`src/rtl/bus_rx_agent.sv`:
```
// Receive stage for one bus device port: pops pending packets, filters on destination ID,
// queues accepted packets in a show-ahead FIFO. Optional macro BUS_RX_PROMISC_EN adds a promisc input.
module bus_rx_agent #(
  parameter int              PCKG_SZ   = 65,
  parameter int              ID_W      = 3,
  parameter logic [ID_W-1:0] MY_ID     = ID_W'(1),
  parameter logic [ID_W-1:0] BROADCAST = {ID_W{1'b1}},
  parameter int              DEPTH     = 8
) (
  input  logic                       clk,
  input  logic                       reset,
  input  logic                       bus_pndng,
  output logic                       bus_pop,
  input  logic [PCKG_SZ-1:0]         bus_D_pop,
`ifdef BUS_RX_PROMISC_EN
  input  logic                       promisc,
`endif
  output logic                       rx_valid,
  input  logic                       rx_ready,
  output logic [PCKG_SZ-1:0]         rx_data,
  output logic [$clog2(DEPTH):0]     rx_level,
  output logic [15:0]                accept_cnt,
  output logic [15:0]                drop_cnt,
  output logic [1:0]                 fsm_state
);
  localparam int AW = $clog2(DEPTH);
  localparam int LW = AW + 1;

  localparam logic [1:0] IDLE   = 2'd0;
  localparam logic [1:0] POP    = 2'd1;
  localparam logic [1:0] SETTLE = 2'd2;

  // Handshake: a read happens on a rising edge where rx_valid && rx_ready; rx_data is the
  // FIFO head while rx_valid is high and holds until that read.

  logic [1:0]         state;
  logic [1:0]         state_next;
  logic [ID_W-1:0]    dest;
  logic               accept;
  logic               do_wr;
  logic               do_drop;
  logic               do_rd;
  logic [AW-1:0]      wr_ptr;
  logic [AW-1:0]      rd_ptr;
  logic [PCKG_SZ-1:0] mem [DEPTH];

  assign dest = bus_D_pop[PCKG_SZ-1 -: ID_W];

`ifdef BUS_RX_PROMISC_EN
  assign accept = promisc || (dest == MY_ID) || (dest == BROADCAST);
`else
  assign accept = (dest == MY_ID) || (dest == BROADCAST);
`endif

  assign do_wr     = (state == POP) && accept;
  assign do_drop   = (state == POP) && !accept;
  assign rx_valid  = (rx_level != '0);
  assign do_rd     = rx_valid && rx_ready;
  assign rx_data   = rx_valid ? mem[rd_ptr] : '0;
  assign fsm_state = state;

  // Space is only checked in IDLE; a packet in flight always fits because reads only free entries.
  always_comb begin
    state_next = state;
    case (state)
      IDLE:    if (bus_pndng && (rx_level < LW'(DEPTH))) state_next = POP;
      POP:     state_next = SETTLE;
      SETTLE:  state_next = IDLE;
      default: state_next = IDLE;
    endcase
  end

  always_ff @(posedge clk or negedge reset) begin
    if (!reset) begin
      state   <= IDLE;
      bus_pop <= 1'b0;
    end else begin
      state   <= state_next;
      bus_pop <= (state_next == POP);
    end
  end

  always_ff @(posedge clk) begin
    if (do_wr) mem[wr_ptr] <= bus_D_pop;
  end

  always_ff @(posedge clk or negedge reset) begin
    if (!reset) begin
      wr_ptr   <= '0;
      rd_ptr   <= '0;
      rx_level <= '0;
    end else begin
      if (do_wr) wr_ptr <= wr_ptr + AW'(1);
      if (do_rd) rd_ptr <= rd_ptr + AW'(1);
      case ({do_wr, do_rd})
        2'b10:   rx_level <= rx_level + LW'(1);
        2'b01:   rx_level <= rx_level - LW'(1);
        default: rx_level <= rx_level;
      endcase
    end
  end

  always_ff @(posedge clk or negedge reset) begin
    if (!reset) begin
      accept_cnt <= '0;
      drop_cnt   <= '0;
    end else begin
      if (do_wr && (accept_cnt != 16'hFFFF))  accept_cnt <= accept_cnt + 16'd1;
      if (do_drop && (drop_cnt != 16'hFFFF))  drop_cnt   <= drop_cnt + 16'd1;
    end
  end
endmodule

```
`config.mk`:
```
export PLATFORM = ihp-sg13g2
export DESIGN_NAME = bus_rx_agent
export DESIGN_NICKNAME = d
export VERILOG_FILES = /design/src/rtl/bus_rx_agent.sv
export SDC_FILE = /design/constraint.sdc
export NUM_CORES = 1
export LEC_CHECK = 0
export ABC_AREA = 1
export BUFFER_PORTS_ARGS = -buffer_cell sg13g2_buf_1
export CELL_PAD_IN_SITES_DETAIL_PLACEMENT = 0
export CELL_PAD_IN_SITES_GLOBAL_PLACEMENT = 2
export CORE_UTILIZATION = 37
export DETAILED_ROUTE_END_ITERATION = 8
export GPL_TIMING_DRIVEN = 0
export HOLD_SLACK_MARGIN = 0.02
export PLACE_DENSITY_LB_ADDON = 0.12
export SLEW_MARGIN = 20
export SYNTH_ARGS = -nofsm -noshare
export SYNTH_HDL_FRONTEND = slang
export SYNTH_SLANG_ARGS = --single-unit
```
`constraint.sdc`:
```
create_clock -name clk -period 1.75 [get_ports clk]
set_input_delay 0.525 -clock clk [delete_from_list [all_inputs] [get_ports clk]]
set_output_delay 0.525 -clock clk [all_outputs]
set_load 0.03 [all_outputs]
```
`ihp-sg13g2_excerpts/config.mk`:
```
# Excerpt of ihp-sg13g2/config.mk
# A value set with ?= is a default, which the design's own settings replace.
export DONT_USE_CELLS += \
sg13g2_lgcp_1 \
sg13g2_sighold \
sg13g2_slgcp_1 \
sg13g2_dfrbp_2
export CORE_MARGIN ?= 17.5
export PLACE_DENSITY ?= 0.65
export MIN_ROUTING_LAYER    ?= Metal2
export MAX_ROUTING_LAYER    ?= Metal5
```
`ihp-sg13g2_excerpts/tech.lef`:
```
# Excerpt of ihp-sg13g2/lef/sg13g2_tech.lef
LAYER Metal1
  TYPE ROUTING ;
  DIRECTION HORIZONTAL ;
  PITCH 0.42 ;
  WIDTH 0.16 ;
END Metal1
LAYER Metal2
  TYPE ROUTING ;
  DIRECTION VERTICAL ;
  PITCH 0.48 ;
  WIDTH 0.20 ;
END Metal2
LAYER Metal3
  TYPE ROUTING ;
  DIRECTION HORIZONTAL ;
  PITCH 0.42 ;
  WIDTH 0.20 ;
END Metal3
LAYER Metal4
  TYPE ROUTING ;
  DIRECTION VERTICAL ;
  PITCH 0.48 ;
  WIDTH 0.20 ;
END Metal4
LAYER Metal5
  TYPE ROUTING ;
  DIRECTION HORIZONTAL ;
  PITCH 0.42 ;
  WIDTH 0.20 ;
END Metal5
# Excerpt of ihp-sg13g2/lef/sg13g2_stdcell.lef
SITE CoreSite
  CLASS CORE ;
  SIZE 0.48 BY 3.78 ;
END CoreSite
```
`ihp-sg13g2_excerpts/setRC.tcl`:
```
# Excerpt of ihp-sg13g2/setRC.tcl
# kohm/um and pF/um, for estimates until the routed wires are extracted.
set_layer_rc -layer Metal2 -resistance 2.53519E-03 -capacitance 1.69121E-04
set_layer_rc -layer Metal3 -resistance 1.54329E-03 -capacitance 1.82832E-04
set_layer_rc -layer Metal4 -resistance 6.31424E-04 -capacitance 1.66454E-04
set_layer_rc -layer Metal5 -resistance 6.84051E-04 -capacitance 8.57431E-05
set_wire_rc -signal -resistance 2.07259E-03 -capacitance 1.73072E-04
set_wire_rc -clock -resistance 2.48603E-03 -capacitance 1.44812E-04
```
`ihp-sg13g2_excerpts/cells.lib`:
```
/* Excerpt of the cell library that the flow read, with its values unchanged. It holds, for a
   selection of cell families, the type with the most instances after synthesis. Some cells of the
   worst setup path after synthesis are included. Delay tables are given for some arcs of that path,
   cut to the rows and columns near its slews and loads. Further tables are examples, with their
   first few index points only. Other cells, attributes and tables are omitted. */
/* ihp-sg13g2/lib/sg13g2_stdcell_typ_1p20V_25C.lib */
library (sg13g2_stdcell_typ_1p20V_25C) {
  delay_model : table_lookup;
  capacitive_load_unit (1,pf);
  leakage_power_unit : "1pW";
  time_unit : "1ns";
  voltage_unit : "1V";
  nom_temperature : 25;
  nom_voltage : 1.2;
  operating_conditions (sg13g2_stdcell_typ_1p20V_25C) {
    process : 1;
    temperature : 25;
    voltage : 1.2;
  }
  lu_table_template (TIMING_DELAY_7x7ds1) {
    variable_1 : input_net_transition;
    variable_2 : total_output_net_capacitance;
  }
  power_lut_template (passive_POWER_7x1ds1) {
    variable_1 : input_transition_time;
  }
  cell (sg13g2_buf_1) {
    area : 7.2576;
    cell_leakage_power : 110.317;
    pin (X) {
      direction : "output";
      function : "A";
      max_capacitance : 0.3;
    }
    pin (A) {
      direction : "input";
      capacitance : 0.00226339;
    }
  }
  cell (sg13g2_buf_16) {
    area : 45.36;
    pin (X) {
      direction : "output";
      function : "A";
      max_capacitance : 4.8;
      timing () {
        related_pin : "A";
        timing_sense : positive_unate;
        timing_type : combinational;
        cell_rise (TIMING_DELAY_7x7ds1) {
          index_1 ("0.0186, 0.0966");
          index_2 ("0.001, 0.3744");
          values ( \
            "0.0559696, 0.129942", \
            "0.09361, 0.168776" \
          );
        }
      }
    }
    pin (A) {
      direction : "input";
      capacitance : 0.0170499;
    }
  }
  cell (sg13g2_buf_8) {
    area : 23.5872;
    pin (X) {
      direction : "output";
      function : "A";
      max_capacitance : 2.4;
      timing () {
        related_pin : "A";
        timing_sense : positive_unate;
        timing_type : combinational;
        cell_rise (TIMING_DELAY_7x7ds1) {
          index_1 ("0.0966, 0.174");
          index_2 ("0.001, 0.1872");
          values ( \
            "0.0936785, 0.167695", \
            "0.118276, 0.194256" \
          );
        }
      }
    }
    pin (A) {
      direction : "input";
      capacitance : 0.00856578;
    }
  }
  cell (sg13g2_dfrbpq_1) {
    area : 48.9888;
    cell_leakage_power : 510.516;
    pin (Q) {
      direction : "output";
      function : "IQ";
      max_capacitance : 0.3;
      timing () {
        related_pin : "CLK";
        timing_sense : non_unate;
        timing_type : rising_edge;
        cell_rise (TIMING_DELAY_7x7ds1) {
          index_1 ("0.0186, 0.0966, 0.174");
          index_2 ("0.0234, 0.039, 0.0648");
          values ( \
            "0.221556, 0.264872, 0.336742", \
            "0.259702, 0.303134, 0.374646", \
            "0.28525, 0.328671, 0.400172" \
          );
        }
      }
    }
    pin (CLK) {
      direction : "input";
      capacitance : 0.00276968;
      internal_power () {
        rise_power (passive_POWER_7x1ds1) {
          index_1 ("0.0186, 0.0966");
          values ( \
            "0.0110468, 0.0106605" \
          );
        }
      }
    }
    pin (D) {
      direction : "input";
      capacitance : 0.00141962;
    }
    pin (RESET_B) {
      direction : "input";
      capacitance : 0.00508666;
    }
    ff (IQ,IQN) {
      clear : "RESET_B'";
      clocked_on : "CLK";
      next_state : "D";
    }
  }
  cell (sg13g2_nand2_1) {
    area : 7.2576;
    cell_leakage_power : 81.2456;
    pin (Y) {
      direction : "output";
      function : "!(A*B)";
      max_capacitance : 0.3;
    }
    pin (A) {
      direction : "input";
      capacitance : 0.00288593;
    }
    pin (B) {
      direction : "input";
      capacitance : 0.00297812;
    }
  }
  cell (sg13g2_nand2_2) {
    area : 10.8864;
    pin (Y) {
      direction : "output";
      function : "!(A*B)";
      max_capacitance : 0.6;
      timing () {
        related_pin : "A";
        timing_sense : negative_unate;
        timing_type : combinational;
        cell_rise (TIMING_DELAY_7x7ds1) {
          index_1 ("0.0186, 0.0966, 0.174");
          index_2 ("0.001, 0.0468");
          values ( \
            "0.0204448, 0.0866931", \
            "0.0389719, 0.129352", \
            "0.0479238, 0.162963" \
          );
        }
      }
    }
    pin (A) {
      direction : "input";
      capacitance : 0.00559162;
    }
    pin (B) {
      direction : "input";
      capacitance : 0.00571313;
    }
  }
  cell (sg13g2_nor2_1) {
    area : 7.2576;
    cell_leakage_power : 82.9235;
    pin (Y) {
      direction : "output";
      function : "!(A+B)";
      max_capacitance : 0.3;
    }
    pin (A) {
      direction : "input";
      capacitance : 0.00304068;
    }
    pin (B) {
      direction : "input";
      capacitance : 0.00291906;
    }
  }
  cell (sg13g2_nor3_2) {
    area : 16.3296;
    pin (Y) {
      direction : "output";
      function : "!(A+B+C)";
      max_capacitance : 0.6;
      timing () {
        related_pin : "C";
        timing_sense : negative_unate;
        timing_type : combinational;
        cell_rise (TIMING_DELAY_7x7ds1) {
          index_1 ("0.0186, 0.0966, 0.174, 0.3294");
          index_2 ("0.001, 0.0468");
          values ( \
            "0.0462979, 0.253526", \
            "0.0695274, 0.282839", \
            "0.0837911, 0.313448", \
            "0.103388, 0.372808" \
          );
        }
      }
    }
    pin (A) {
      direction : "input";
      capacitance : 0.00575969;
    }
    pin (B) {
      direction : "input";
      capacitance : 0.0057518;
    }
    pin (C) {
      direction : "input";
      capacitance : 0.00557185;
    }
  }
  cell (sg13g2_o21ai_1) {
    area : 9.072;
    cell_leakage_power : 126.64;
    pin (Y) {
      direction : "output";
      function : "!((A1+A2)*B1)";
      max_capacitance : 0.3;
    }
    pin (A1) {
      direction : "input";
      capacitance : 0.00337155;
    }
    pin (A2) {
      direction : "input";
      capacitance : 0.0033406;
    }
    pin (B1) {
      direction : "input";
      capacitance : 0.00320963;
    }
  }
}
```
-- Use of the excerpt's cells after synthesis
- cells by type (library cell ; number ; total area (um^2)):
    dfrbpq_1 ; 564 ; 27629.7
    nand2_1 ; 453 ; 3287.7
    o21ai_1 ; 401 ; 3637.9
    buf_1 ; 214 ; 1553.1
    nor2_1 ; 146 ; 1059.6
    nand2_2 ; 13 ; 141.5
    nor3_2 ; 6 ; 98.0
    buf_8 ; 2 ; 47.2
    buf_16 ; 1 ; 45.4
    types not in the excerpt (17) ; 1053 ; 9749.3
    all cells ; 2853 ; 47249.3

-- Slew, load and delay along the worst setup path after synthesis
Ideal clock, no wire load.
- kind: register to register
- launch clock arrival: 0.0000 ns
- arc by arc (library cell ; arc ; transitions ; slew at the input (ns) ; fanout ; load capacitance (pF) ; cell delay (ns)):
    dfrbpq_1 ; CLK -> Q ; rise -> rise ; 0.0000 ; 2 ; 0.0387 ; 0.2549
    buf_8 ; A -> X ; rise -> rise ; 0.1644 ; 4 ; 0.0172 ; 0.1218
    nand2_2 ; B -> Y ; rise -> fall ; 0.0292 ; 3 ; 0.0136 ; 0.0647
    nor3_2 ; C -> Y ; fall -> rise ; 0.0791 ; 5 ; 0.0170 ; 0.1384
    nand4_1 ; A -> Y ; rise -> fall ; 0.1474 ; 1 ; 0.0026 ; 0.1092
    buf_2 ; A -> X ; fall -> fall ; 0.0869 ; 3 ; 0.0136 ; 0.1101
    nor3_2 ; C -> Y ; fall -> rise ; 0.0360 ; 5 ; 0.0170 ; 0.1244
    nand4_1 ; A -> Y ; rise -> fall ; 0.1436 ; 3 ; 0.0133 ; 0.2018
    nor3_2 ; C -> Y ; fall -> rise ; 0.1911 ; 3 ; 0.0088 ; 0.1260
    nand3_1 ; A -> Y ; rise -> fall ; 0.1154 ; 1 ; 0.0036 ; 0.0906
    buf_4 ; A -> X ; fall -> fall ; 0.0738 ; 6 ; 0.0204 ; 0.1025
    nand2_2 ; A -> Y ; fall -> rise ; 0.0322 ; 5 ; 0.0290 ; 0.0668
    buf_16 ; A -> X ; rise -> rise ; 0.0763 ; 10 ; 0.0568 ; 0.0950
    nand2_2 ; A -> Y ; rise -> fall ; 0.0305 ; 1 ; 0.0028 ; 0.0351
    nand2_1 ; A -> Y ; fall -> rise ; 0.0412 ; 1 ; 0.0014 ; 0.0301
- arrival time: 1.6716 ns
- data required time: 1.6316 ns
- path slack: -0.0400 ns

==> results.yml <==
clocking:
  cts.htree.levels: 4
  clockBufferDepth: 3
  cts.hold.buffers_added: 0
  cts_tree: "done"
  clk_pin_slew_ns: 0.03
  cts.sinks: 564
  cts_buffers: 88
  clk_latency_ns: 0.34
  cts-root-buf: "buf_16"
grt:
  grt_first_pass_wirelength_um: 186000
  antenna_found_initial: 0
  grt_max_degree: 17
  grt_pass1_vias: 23400
  overflow: 0
  grt_usage: 0.108
cells_and_area:
  n_antenna_cell: 0
  area_growth_pct: 35.4
  final_layout_size_suffix_gt1_frac: 0.139
  finalNetCount: 4006
  instances_no_fill: 3945
min_path:
  worstHoldPathCells: 1
  hp-start: "fsm_state[1]"
  min_delay_worst_endpoint: "fsm_state[0]"
  hp-class: "reg2reg"
sta:
  min_period_ns: 2.18
  timing.final.crit_share: 1.24
  relSlewSlack: 0.885
  layout_setup_ws_ns: -0.429
  worst_clock_skew_ns: 0.00719
  rsz0062_at_grt: "true"
  hold_viol: 0
  whs_ns: 0.274
  maxSlewViolCount: 0
  finalSetupViolations: 65
  drv_fanout: 1
  worst_slew_pin_slew_ns: 0.290
  max_freq_mhz: 459
floorplanning:
  coreArea_um2: 127000
  die_y_um: 392
  fp.dieW_um: 392
  start_util: 0.373
  die_area_um2: 154000
  rows: 94
  n_tap_cell: 0
  ios: 174
power:
  p_leak_nw: 4370
  pwr-share-seq: 0.449
  switchingPower_mw: 15.1
  p_clk_frac: 0.214
  switching_share: 0.265
  p_comb_frac: 0.337
  p_per_area_nw_per_um2: 891
  power.internal_mw: 41.9
  vdd_ir_drop_max_mv: 34.1
yosys:
  synthCells: 2853
  avgSynthCellArea_um2: 16.6
  ys_seq_elements: 564
  synth-seq-area-share: 0.585
  ys_types: 26
  syn_area_um2: 47300
  ys_warn_count: 1
setup_path:
  crit_fanout: 8
  end_kind: "output pin"
  critPathKind: "reg2out"
  r2r-end: "drop_cnt[8]"
  crit_required_ns: 1.22
  cp_data_arrival_time_ns: 1.65
  cp_cell_sequence: "buf_8 -> buf_8 -> nand2_2 -> inv_4 -> buf_16 -> buf_16 -> buf_1 -> buf_8 -> a22oi_1 -> nand3_1 -> and3_1 -> buf_4"
  reg2reg_from: "drop_cnt[0]"
  path_common_cell: "buf_8"
  r2r_cells: 15
  reg2reg_slack_ns: 0.13
  crit_path_top_delay_cell: "dfrbpq_2"
  slowest_delay_ns: 0.19
  crit_path_start_kind: "flip-flop"
run_status:
  violations: "fanout limit, setup timing"
  status: "finished, violations left"
placed_design:
  port_buffers: 172
  dp_cells: 3761
  dp_hpwl_um: 98500
  gp_congestion: 0.473
drt:
  ant_nets: 0
  wl_um: 129000
  drtPass1Iterations: 5
  dr.first_iter.drc_count: 1259
  drc_errors: 0
  vias: 22700
  wl_per_cell_um: 32.6
  via_per_inst: 5.76
run:
  drv_cap: 0
[cells in the mapped netlist, drive strengths merged]
cell | instances | area, um2
dfrbpq | 564 | 27600
nand2 | 466 | 3430
o21ai | 401 | 3640
nand3 | 286 | 2590
nand2b | 253 | 2300
buf | 230 | 1790
nor2 | 146 | 1060
a21oi | 139 | 1260
a22oi | 130 | 1410
inv | 119 | 650
and3 | 65 | 826
xnor2 | 16 | 232
nor2b | 11 | 99.8
nor3 | 11 | 143
xor2 | 7 | 102
nand4 | 4 | 43.5
or2 | 3 | 27.2
nor4 | 1 | 10.9
tiehi | 1 | 7.26
[flip-flops by register name, indices dropped and copies added, names as in the netlist]
register and cells:
fsm_state 2, mem 520, rd_ptr 3, wr_ptr 3, drop_cnt 16, rx_level 4
accept_cnt 16
[what timing repair did]
item                       4_1_cts  5_1_grt
pin swaps                       80       57
resized for setup              723      155
setup buffers                   77       39
setup endpoints to repair      617      501
[logic make-up (layout without fill, tap and decap cells)]
kind of cell	count (synthesis)	after routing	share of synthesized area
simple gates	1246	1246	0.223
buf+inv	349	922	0.0516
compound gates	670	670	0.134
xor+xnor	23	23	0.00707
flops	564	564	0.585
other cells	1	520	0.000154
[cell usage in the layout, fill, tap and decap left out]
cell | netlist | layout
buf_4 | 5 | 79
inv_8 | 0 | 2
o21ai_1 | 401 | 401
and3_1 | 65 | 54
nand2_2 | 13 | 39
tiehi | 1 | 520
nor2_1 | 146 | 139
inv_2 | 1 | 4
buf_16 | 1 | 148
a22oi_1 | 130 | 130
dfrbpq_1 | 564 | 553
buf_1 | 214 | 340
xnor2_1 | 16 | 16
inv_1 | 118 | 111
a21oi_1 | 139 | 138
nor2b_1 | 11 | 10
nor2_2 | 0 | 7
a21oi_2 | 0 | 1
nor4_1 | 1 | 1
nand2_1 | 453 | 427
buf_8 | 2 | 143
nand3_1 | 286 | 286
nor3_1 | 5 | 3
nand4_1 | 4 | 4
inv_4 | 0 | 3
or2_1 | 3 | 3
xor2_1 | 7 | 7
dfrbpq_2 | 0 | 11
buf_2 | 8 | 92
nor2b_2 | 0 | 1
and3_2 | 0 | 11
nand2b_1 | 253 | 253
nor3_2 | 6 | 8
[metrics by stage]
step	TNS (ns)	worst slack [ns]	total power [mW]	util	cell area, um2
floorplan	0	0.0112	34.0	-	51000
global placement	-458.89	-1.24	38.1	0.413	52300
detailed placement	-694.07	-1.86	39.2	0.425	53800
CTS	-30.29	-0.510	56.6	0.497	62900
global route	-35.44	-0.599	59.5	0.505	64000
finish	-23.48	-0.429	57.0	0.505	64000
[layer usage]
layer / vias to the layer above / wire [um] / track usage
Metal5: - / 12 / 0
Metal4: 2 / 2890 / 0.00210
Metal3: 347 / 55800 / 0.171
Metal2: 10700 / 69900 / 0.266
Metal1: 11700 / - / -
[critical path, delay by kind of cell (launching register included)]
| kind | cells | cell delay [ns] |
|---|---|---|
| and+or+nand+nor | 3 | 0.24 |
| buffers and inverters | 8 | 0.81 |
| DFF | 1 | 0.19 |
| AOI/OAI and AO/OA | 1 | 0.07 |
[area by class of cell]
cell class | instances | area (um2)
sequential | 564 | 27600
fill | 7266 | 62700
buffer | 217 | 2910
inverter | 119 | 691
timing repair buffer | 488 | 7220
multi-input combinational | 1939 | 17300
tie | 520 | 3770
clock inverter | 1 | 10.9
clock buffer | 97 | 4400
[power groups by stage]
| stage | Clock (mW) | Combinational (mW) | Sequential, mW |
|---|---|---|---|
| floorplan | 0 | 8.61 | 25.3 |
| global placement | 0 | 12.6 | 25.5 |
| detailed placement | 0 | 13.5 | 25.7 |
| CTS | 12.3 | 18.8 | 25.6 |
| global route | 12.7 | 20.9 | 25.9 |
| finish | 12.2 | 19.2 | 25.6 |
[how the worst max path moves through the flow]
stage                        startpoint             end  slack, ns
after CTS                     rd_ptr[1]     rx_data[34]      -0.51
final                         rd_ptr[1]     rx_data[33]      -0.43
after global routing          rd_ptr[1]     rx_data[57]      -0.60
after detailed placement  bus_D_pop[63]      mem[6][56]      -1.86
after floorplan           accept_cnt[0]  accept_cnt[10]       0.01
after global placement    bus_D_pop[64]      mem[6][15]      -1.24
Power figures use the tool's default switching activity.
